## src/rtl/mem_arbiter.sv

```systemverilog
// rtl/mem_arbiter.sv - round-robin burst arbiter between instruction and data ports onto one memory
module mem_arbiter #(
    parameter int BURST_LEN = 8,
    parameter int BEAT_W    = $clog2(BURST_LEN)
) (
    input  logic        MEM_CLK,
    input  logic        MEM_RESET,

    input  logic        I_REQ,
    input  logic [29:0] I_ADDR,
    output logic [31:0] I_DOUT,
    output logic        I_VALID,
    output logic        I_DONE,

    input  logic        D_REQ,
    input  logic        D_WE,
    input  logic [29:0] D_ADDR,
    input  logic [31:0] D_DIN,
    output logic [31:0] D_DOUT,
    output logic        D_VALID,
    output logic        D_DONE,

    output logic [BEAT_W-1:0] BEAT,

    output logic        MEM_RE,
    output logic        MEM_WE,
    output logic [29:0] MEM_ADDR,
    output logic [31:0] MEM_DATA_IN,
    input  logic [31:0] MEM_DOUT,
    input  logic        memValid
);

    typedef enum logic [1:0] {
        IDLE    = 2'd0,
        I_BURST = 2'd1,
        D_BURST = 2'd2
    } state_t;

    localparam int                BASE_W    = 30 - BEAT_W;
    localparam logic [BEAT_W-1:0] LAST_BEAT = BEAT_W'(BURST_LEN - 1);
    localparam logic              GNT_I     = 1'b0;
    localparam logic              GNT_D     = 1'b1;

    state_t              state_q, state_d;
    logic [BEAT_W-1:0]   beat_q, beat_d;
    logic                last_gnt_q, last_gnt_d;
    logic [BASE_W-1:0]   base_q, base_d;
    logic                we_q, we_d;

    logic                grant_i, grant_d;
    logic                in_i, in_d, at_last;

    // Burst-aligned addresses: the beat index supplies the low bits.
    logic                unused_addr_bits;
    assign unused_addr_bits = ^{I_ADDR[BEAT_W-1:0], D_ADDR[BEAT_W-1:0]};

    // D wins a tie unless it was the last port served.
    assign grant_d = D_REQ && (!I_REQ || (last_gnt_q == GNT_I));
    assign grant_i = I_REQ && !grant_d;

    always_ff @(posedge MEM_CLK) begin
        if (MEM_RESET) begin
            state_q    <= IDLE;
            beat_q     <= '0;
            last_gnt_q <= GNT_I;
            base_q     <= '0;
            we_q       <= 1'b0;
        end else begin
            state_q    <= state_d;
            beat_q     <= beat_d;
            last_gnt_q <= last_gnt_d;
            base_q     <= base_d;
            we_q       <= we_d;
        end
    end

    always_comb begin
        state_d    = state_q;
        beat_d     = beat_q;
        last_gnt_d = last_gnt_q;
        base_d     = base_q;
        we_d       = we_q;
        case (state_q)
            IDLE: begin
                if (grant_d) begin
                    state_d    = D_BURST;
                    last_gnt_d = GNT_D;
                    base_d     = D_ADDR[29:BEAT_W];
                    we_d       = D_WE;
                    beat_d     = '0;
                end else if (grant_i) begin
                    state_d    = I_BURST;
                    last_gnt_d = GNT_I;
                    base_d     = I_ADDR[29:BEAT_W];
                    we_d       = 1'b0;
                    beat_d     = '0;
                end
            end
            I_BURST, D_BURST: begin
                // Memory may stall indefinitely; only a completed word advances the beat.
                if (memValid) begin
                    if (beat_q == LAST_BEAT) begin
                        state_d = IDLE;
                        beat_d  = '0;
                    end else begin
                        beat_d  = beat_q + BEAT_W'(1);
                    end
                end
            end
            default: begin
                state_d = IDLE;
                beat_d  = '0;
            end
        endcase
    end

    assign in_i    = (state_q == I_BURST);
    assign in_d    = (state_q == D_BURST);
    assign at_last = (beat_q == LAST_BEAT);

    assign MEM_ADDR    = (in_i || in_d) ? {base_q, beat_q} : 30'd0;
    assign MEM_RE      = in_i || (in_d && !we_q);
    assign MEM_WE      = in_d && we_q;
    assign MEM_DATA_IN = D_DIN;

    assign I_VALID = memValid && in_i;
    assign D_VALID = memValid && in_d;
    assign I_DONE  = I_VALID && at_last;
    assign D_DONE  = D_VALID && at_last;
    assign I_DOUT  = MEM_DOUT;
    assign D_DOUT  = MEM_DOUT;
    assign BEAT    = beat_q;

endmodule

```

## config.mk

```make
export PLATFORM = ihp-sg13g2
export DESIGN_NAME = mem_arbiter
export DESIGN_NICKNAME = d
export VERILOG_FILES = /design/src/rtl/mem_arbiter.sv
export SDC_FILE = /design/constraint.sdc
export NUM_CORES = 1
export LEC_CHECK = 0
export ABC_CLOCK_PERIOD_IN_PS = 1000
export BUFFER_PORTS_ARGS = -buffer_cell sg13g2_buf_4
export CORE_AREA = 20 20 136 139
export DETAILED_ROUTE_END_ITERATION = 16
export DIE_AREA = 0 0 156 159
export PLACE_DENSITY = 0.85
export SETUP_SLACK_MARGIN = 0.5
export SYNTH_ARGS = -nofsm -noshare
export SYNTH_HDL_FRONTEND = slang
export SYNTH_SLANG_ARGS = --single-unit
```

## constraint.sdc

```tcl
create_clock -name MEM_CLK -period 1 [get_ports MEM_CLK]
set_input_delay 0.1 -clock MEM_CLK [delete_from_list [all_inputs] [get_ports MEM_CLK]]
set_output_delay 0.1 -clock MEM_CLK [all_outputs]
set_load 0.005 [all_outputs]
```

After elaboration in Yosys (flattened, before gate mapping)
Index checks and enable logic that the tools add are counted.
{"block": "word_totals", "word_cells": 49, "input_bits": 130, "output_inout_bits": 135, "ff_bits": 34}
{"block": "classes", "reduce_logical": 20, "addsub": 1, "eq_ne": 6, "bitwise_logic": 1, "muxes": 16}
{"op": "27-bit two-way mux", "n": 2}
{"op": "30-bit two-way mux", "n": 1}
{"op": "3-bit two-way mux", "n": 4}
{"op": "1-bit logical AND", "n": 8}
{"op": "2-bit two-way mux", "n": 4}
{"op": "3-bit one-hot mux with 2 select lines", "n": 1}
{"op": "2-bit != test (second input constant)", "n": 2}
{"op": "2-bit one-hot mux with 2 select lines", "n": 1}
{"op": "2-bit AND reduction", "n": 2}
{"op": "3-bit by 1-bit adder with 3-bit output (second input constant)", "n": 1}
{"op": "3-bit equality test (second input constant)", "n": 1}
{"op": "1-bit logical NOT", "n": 3}
{"op": "1-bit logical OR", "n": 3}
{"op": "1-bit two-way mux", "n": 3}
{"op": "3-bit != test (second input constant)", "n": 1}
{"op": "3-bit AND reduction", "n": 1}
{"op": "2-bit by 1-bit equality test with 1-bit output (second input constant)", "n": 1}
{"op": "2-bit equality test (second input constant)", "n": 1}
{"op": "2-bit logical NOT", "n": 1}
{"op": "2-bit nonzero test", "n": 1}
{"op": "2-bit OR reduction", "n": 1}
{"op": "1-bit NOT", "n": 1}

Longest topological paths before layout
Gate-level depths: netlist of the first run.
{"block": "logic_depth", "ltp_word": 8, "ltp_mapped": 7, "depth_no_buf": 4}

Least setup slack after synthesis of the first run
Ideal clock, no wire load.
{"block": "synth_timing", "kind": "flip-flop to flip-flop", "start": "register state_q[1]", "end": "register base_q[10]", "path_slack_ps": 71, "setup_ps": 130, "path_stages_with_launch": 7, "arrival_ps": 800, "period_less_slack_ps": 929, "path_buffers": 2, "required_time_ps": 870, "cell_sequence": "dfrbpq_1 nor2_2 nor2b_1 buf_4 buf_4 nor2_1 nor3_1"}
{"block": "synth_between", "elab_chain_cells": 2}
{"item": "start, declared", "line": "44", "rtl": "state_t state_q, state_d;"}
{"item": "start signal, assigned", "line": "69", "rtl": "state_q <= state_d;"}
{"item": "2-bit logical NOT", "line": "83", "rtl": "case (state_q)"}
{"item": "2-bit AND reduction (no line)"}
{"item": "end signal, assigned", "line": "72", "rtl": "base_q <= base_d;"}
{"item": "end, declared", "line": "47", "rtl": "logic [BASE_W-1:0] base_q, base_d;"}
No other way between the ends.
A chain may end at the register's enable or synchronous reset.

Worst setup path after layout of the first run
{"block": "layout_timing", "start": "register state_q[0]", "end": "output port MEM_ADDR[2]"}
{"block": "layout_between", "elab_chain_cells": 3, "word_cells_on_any_way": 4, "cone_classes": "2 x eq/ne; 1 x mux; 1 x reduce/logical"}
{"item": "2-bit by 1-bit equality test with 1-bit output / 2-bit equality test (equally long branches)", "line": "117, 118"}
{"item": "1-bit logical OR *", "line": "121", "rtl": "assign MEM_ADDR = (in_i || in_d) ? {base_q, beat_q} : 30'd0;"}
{"item": "30-bit two-way mux *", "line": "121"}
{"item": "end, declared", "line": "27", "rtl": "output logic [29:0] MEM_ADDR,"}
Mark *: on every way between the ends. The rest lies on a longest branch, timed or not.

==> results of run 1 <==
[final cells by class]
class                   instances  area, um^2  share of cell area
multi-input cells             213        2400               0.340
repair buffers                170        2390               0.338
clock buffers                  10         138              0.0195
tie cells                      34         247              0.0350
flip-flops and latches         34        1670               0.237
clock inverters                 6        32.7             0.00463
inverters                      32         176              0.0249
[layout by cell type, fill, tap and decap left out]
cell type,count
nand2_2,2
dfrbpq_1,29
xor2_1,1
nand2b_1,3
nand3_1,1
tiehi,34
or2_1,1
buf_1,38
nor2b_2,2
a21oi_1,29
nor3_2,40
buf_2,14
inv_2,1
o21ai_1,2
a22oi_1,3
a221oi_1,2
nor3_1,19
buf_4,99
nor2_1,17
mux2_1,2
nor2b_1,3
inv_1,37
nand2b_2,1
nand2_1,4
nor2_2,18
a21oi_2,2
nand4_1,2
buf_8,29
and2_1,25
and2_2,6
and3_1,28
dfrbpq_2,5
[critical path, cell delays in order (launching register included)]
cell and delay, ns:
dfrbpq_2 0.20, xor2_1 0.16, buf_4 0.17, buf_2 0.10, and2_1 0.10, buf_4 0.09
[repair_timing]
action,4_1_cts,5_1_grt
gates resized for setup,50,32
setup buffers,22,7
pin swaps,6,9
endpoints found under the setup margin,73,73
gates cloned,0,0
[power by group]
part	switching [mW]	internal (mW)
combinational	0.561	0.748
clock	0.355	0.359
sequential	0.0611	2.05
[flip-flops by register name, summed over array words and instances (netlist names)]
signal and cells:
BEAT 3, base_q 27, last_gnt_q 1, state_q 2
we_q 1
[logic make-up after synthesis]
kind of cell	count (synthesis)	share of synthesized area
muxes	2	0.00751
and+or+nand+nor	172	0.330
other	1	0.00150
AOI/OAI and AO/OA	38	0.0747
buffers and inverters	155	0.238
xor gates and xnor gates	1	0.00300
DFF	34	0.345
[synthesized netlist by cell type, types with 2 or more instances]
cell and number:
dfrbpq_1 34, a21oi_1 31, and3_1 28, mux2_1 2, nor3_1 59, nor2_1 34
nand2b_1 4, inv_1 32, buf_1 114, buf_8 4, and2_1 31, a22oi_1 3
nor2b_1 5, o21ai_1 2, nand2_1 6, buf_2 3, nand4_1 2, a221oi_1 2
buf_4 2
[routing by layer]
layer	routed length, um	GRT usage
Metal5	0	0
Metal3	5030	0.0961
Metal4	357	0.00542
Metal2	7120	0.176
[final timing paths]
| path | endpoint | depth (start not counted) | start |
|---|---|---|---|
| max reg2reg | base_q[15] | 8 | state_q[0] |
| max | MEM_ADDR[2] | 5 | state_q[0] |
| min | base_q[23] | 2 | MEM_RESET |
| min reg2reg | base_q[0] | 2 | base_q[0] |
[through the flow]
| stage | setup TNS, ns | power, mW |
|---|---|---|
| 2_1_floorplan | 0 | 2.87 |
| 3_5_place_dp | -0.00672 | 3.15 |
| 6_report | -4.82 | 4.13 |
| 3_3_place_gp | 0 | 3.11 |
| 4_1_cts | -4.13 | 4.07 |
| 5_1_grt | -8.79 | 4.32 |
==> results.yml, run 1 <==
logic_synthesis:
  ys_types: 24
  synth_ff_type: "dfrbpq_1"
  ys_seq_area_frac: 0.345
  netlist_instances: 403
  syn_area_mm2: 0.00483
  ys_warn_count: 1
  synth_area_per_cell_um2: 12.0
  yosysTopAreaCell: "dfrbpq_1"
  synthTopCellsByArea: "dfrbpq_1, buf_1, nor3_1, and3_1, a21oi_1"
  synth_top_area_frac: 0.345
  yosys_register_bits: 34
final_layout:
  layout.nets: 624
  diodes: 0
  postLayoutCoreUtil: 0.538
  instances_no_fill: 499
  final_layout_size_suffix_gt1_frac: 0.439
  syn2layout_area_growth_pct: 46.0
  design_area_mm2: 0.00705
  fill_cells: 750
global_routing:
  antenna_found_initial: 0
  overflow: 0
  grt_pass1_vias: 2663
  grt_pass1_wl_um: 18900
  grt_max_degree: 9
  grt.total_usage: 0.0670
clocking:
  htreeDepth: 3
  cts_tree: "done"
  cts_buffer_depth: 2
  clk_latency_ns: 0.22
  cts_hold_buf: 0
  numCtsBuffers: 9
  clk_pin_slew_ns: 0.05
  root_buffer: "buf_4"
  clock-sinks: 34
sta:
  holdWs_ns: 0.0625
  hold_violations: 0
  fin_worst_skew_ns: 0.00844
  slew_viol_final: 0
  maxSlewHeadroom: 0.910
  fmax_mhz: 882
  layout_min_cycle_time_ns: 1.13
  setup_ws_ns: -0.134
  worst_slew_pin_slew_ns: 0.226
  drv_fanout: 0
  setup_viol: 60
  timing.final.crit_share: 1.13
  rsz0062_at_grt: "true"
route:
  drc: 0
  wirelength_um: 12500
  drtPass1Iterations: 4
  vias: 2615
  avgRoutedWirePerCell_um: 25.1
  drt-initial-drc-count: 110
  avgViaCountPerCell: 5.24
  ant_nets: 0
die:
  core_area_mm2: 0.0131
  dieArea_mm2: 0.0248
  chipHeight_um: 159
  nWellTaps: 0
  ios: 265
  rows: 30
  initial_utilization: 0.368
  die_x_um: 156
placed_design:
  dpl-instance-area_mm2: 0.00615
  dpl.cell_count: 454
  gp_congestion: 0.548
  port_buffers: 98
  hpwl_um: 9740
  place_ws_ns: -0.00672
setup_path:
  cp-start-kind: "flip-flop"
  r2r_slack_ns: -0.08
  arrival_ns: 1.03
  crit_type: "flip-flop to output port"
  worstPathMaxFanout: 6
  cp-end-kind: "output port"
  cp_data_required_time_ns: 0.90
run:
  cap_violations: 0
power:
  power_density_mw_per_mm2: 586
  p_leak_nw: 439
  peakVddDrop_uv: 18700
outcome:
  violations: "negative setup slack"
  outcome: "complete, but fails checks"
hold_path:
  hold_path_class: "input pin to flip-flop"
(Power assumes the default switching activity.)
==> inputs of run 2 (changes only) <==
--- a/config.mk
+++ b/config.mk
@@ -14,2 +14,3 @@
 export SETUP_SLACK_MARGIN = 0.5
+export SKIP_LAST_GASP = 1
 export SYNTH_ARGS = -nofsm -noshare
==> constraint.sdc (replaced) <==
create_clock -name MEM_CLK -period 1 [get_ports MEM_CLK]
set_input_delay 0.05 -clock MEM_CLK [delete_from_list [all_inputs] [get_ports MEM_CLK]]
set_output_delay 0.05 -clock MEM_CLK [all_outputs]
set_load 0.005 [all_outputs]
==> results.yml, run 2 (synthesized netlist as in run 1, its figures left out) <==
final_layout:
  final_common_cell: "buf_4"
  design_area_mm2: 0.00745
  mostFrequentLayoutCells: "buf_4, nor3_2, inv_1, buf_1, tiehi"
  postLayoutCoreUtil: 0.568
  regArea_mm2: 0.00167
  multi_input_area_mm2: 0.00249
  diodes: 0
  regMostFlops: "base_q"
  layout.nets: 628
  fill_cells: 704
  largest_reg_flops: 27
  final_layout_size_suffix_gt1_frac: 0.477
  syn2layout_area_growth_pct: 54.2
setup_path:
  arrival_ns: 1.02
  cp_data_required_time_ns: 0.95
  cp-end-kind: "output port"
  cp_cell_sequence: "xor2_1 -> buf_4 -> buf_8 -> and2_1 -> buf_8"
  cp-start-kind: "flip-flop"
  worst_path_largest_cell_delay_ns: 0.20
  cp_slowest_cell: "dfrbpq_2"
  cp_common_cell: "buf_8"
  crit_type: "flip-flop to output port"
  r2r_slack_ns: -0.07
  worstPathMaxFanout: 8
power:
  combPwrFrac: 0.352
  power_density_mw_per_mm2: 587
  pwr-share-seq: 0.484
  pwr-share-clk: 0.164
  intPower_mw: 3.32
  p_switching_mw: 1.05
  p_sw_frac: 0.240
  p_leak_nw: 428
  peakVddDrop_uv: 11200
clocking:
  cts_buffer_depth: 2
  numCtsBuffers: 9
  clk_pin_slew_ns: 0.05
  root_buffer: "buf_4"
  clk_latency_ns: 0.22
  htreeDepth: 3
  clock-sinks: 34
  cts_tree: "done"
  cts_hold_buf: 0
sta:
  fmax_mhz: 933
  setup_ws_ns: -0.0715
  layout_min_cycle_time_ns: 1.07
  setup_viol: 61
  fin_worst_skew_ns: 0.00658
  maxSlewHeadroom: 0.903
  rsz0062_at_grt: "true"
  hold_violations: 0
  worst_slew_pin_slew_ns: 0.244
  slew_viol_final: 0
  timing.final.crit_share: 1.07
  drv_fanout: 0
  fin_tns_setup_ns: -2.32
  holdWs_ns: 0.00433
placed_design:
  port_buffers: 98
  place_ws_ns: 0.0164
  hpwl_um: 9870
  dpl-instance-area_mm2: 0.00616
  gp_congestion: 0.538
global_routing:
  antenna_found_initial: 0
  grt_pass1_vias: 2671
  grt_max_degree: 9
  grt.total_usage: 0.0669
  overflow: 0
  grt_pass1_wl_um: 18600
hold_path:
  hold_path_class: "input pin to flip-flop"
route:
  ant_nets: 0
  avgRoutedWirePerCell_um: 26.4
  avgViaCountPerCell: 5.35
  drt-initial-drc-count: 154
  drtPass1Iterations: 5
  wirelength_um: 13300
  drc: 0
  vias: 2693
die:
  die_x_um: 156
  initial_utilization: 0.368
  dieArea_mm2: 0.0248
  core_area_mm2: 0.0131
  rows: 30
  ios: 265
  chipHeight_um: 159
  nWellTaps: 0
outcome:
  violations: "negative setup slack"
  outcome: "complete, but fails checks"
run:
  cap_violations: 0
[run 2: cell count changes in the layout (fill, tap and decap cells not counted), sizes merged]
cell / previous run / this run
buf: 180 / 184
[run 2: critical path: cells and delay by family (launching register included)]
family / cells / cell delay, ns
xor+xnor: 1 / 0.15
buf+inv: 3 / 0.33
flops: 1 / 0.20
simple gates: 1 / 0.11
[run 2: path summary, 6_finish.rpt]
path,startpoint,endpoint,cells past startpoint
min,MEM_RESET,base_q[14],2
max,state_q[0],MEM_ADDR[8],5
max reg2reg,state_q[1],base_q[22],8
min reg2reg,base_q[12],base_q[12],2
[run 2: power by group through the flow]
stage          registers (mW)  clock network, mW  logic (mW)
2_1_floorplan            2.12                  0       0.742
3_3_place_gp             2.13                  0       0.966
3_5_place_dp             2.14                  0       0.993
4_1_cts                  2.11              0.740        1.16
5_1_grt                  2.12              0.795        1.63
6_report                 2.12              0.718        1.54
[run 2: cell type report]
class	instances	area share
clock buffers	10	0.0185
flip-flops and latches	34	0.225
tie cells	34	0.0331
repair buffers	174	0.359
clock inverters	6	0.00438
multi-input cells	213	0.335
inverters	32	0.0251
[run 2: per-stage QoR]
step | std cells | total power, mW
3_3_place_gp | 458 | 3.10
2_1_floorplan | 436 | 2.86
4_1_cts | 492 | 4.01
5_1_grt | 503 | 4.55
3_5_place_dp | 458 | 3.13
6_report | 503 | 4.37
[run 2: layer usage]
layer / routed length, um / up-vias / GRT usage
Metal5: 14 / - / 0
Metal4: 450 / 2 / 0.00325
Metal3: 5320 / 97 / 0.0998
Metal2: 7490 / 1199 / 0.173
Metal1: - / 1395 / -
[run 2: timing repair]
item	CTS	global route
setup buffers	18	11
pin swaps	6	25
endpoints found under the hold margin	0	1
gates resized for setup	37	87
endpoints found under the setup margin	73	73
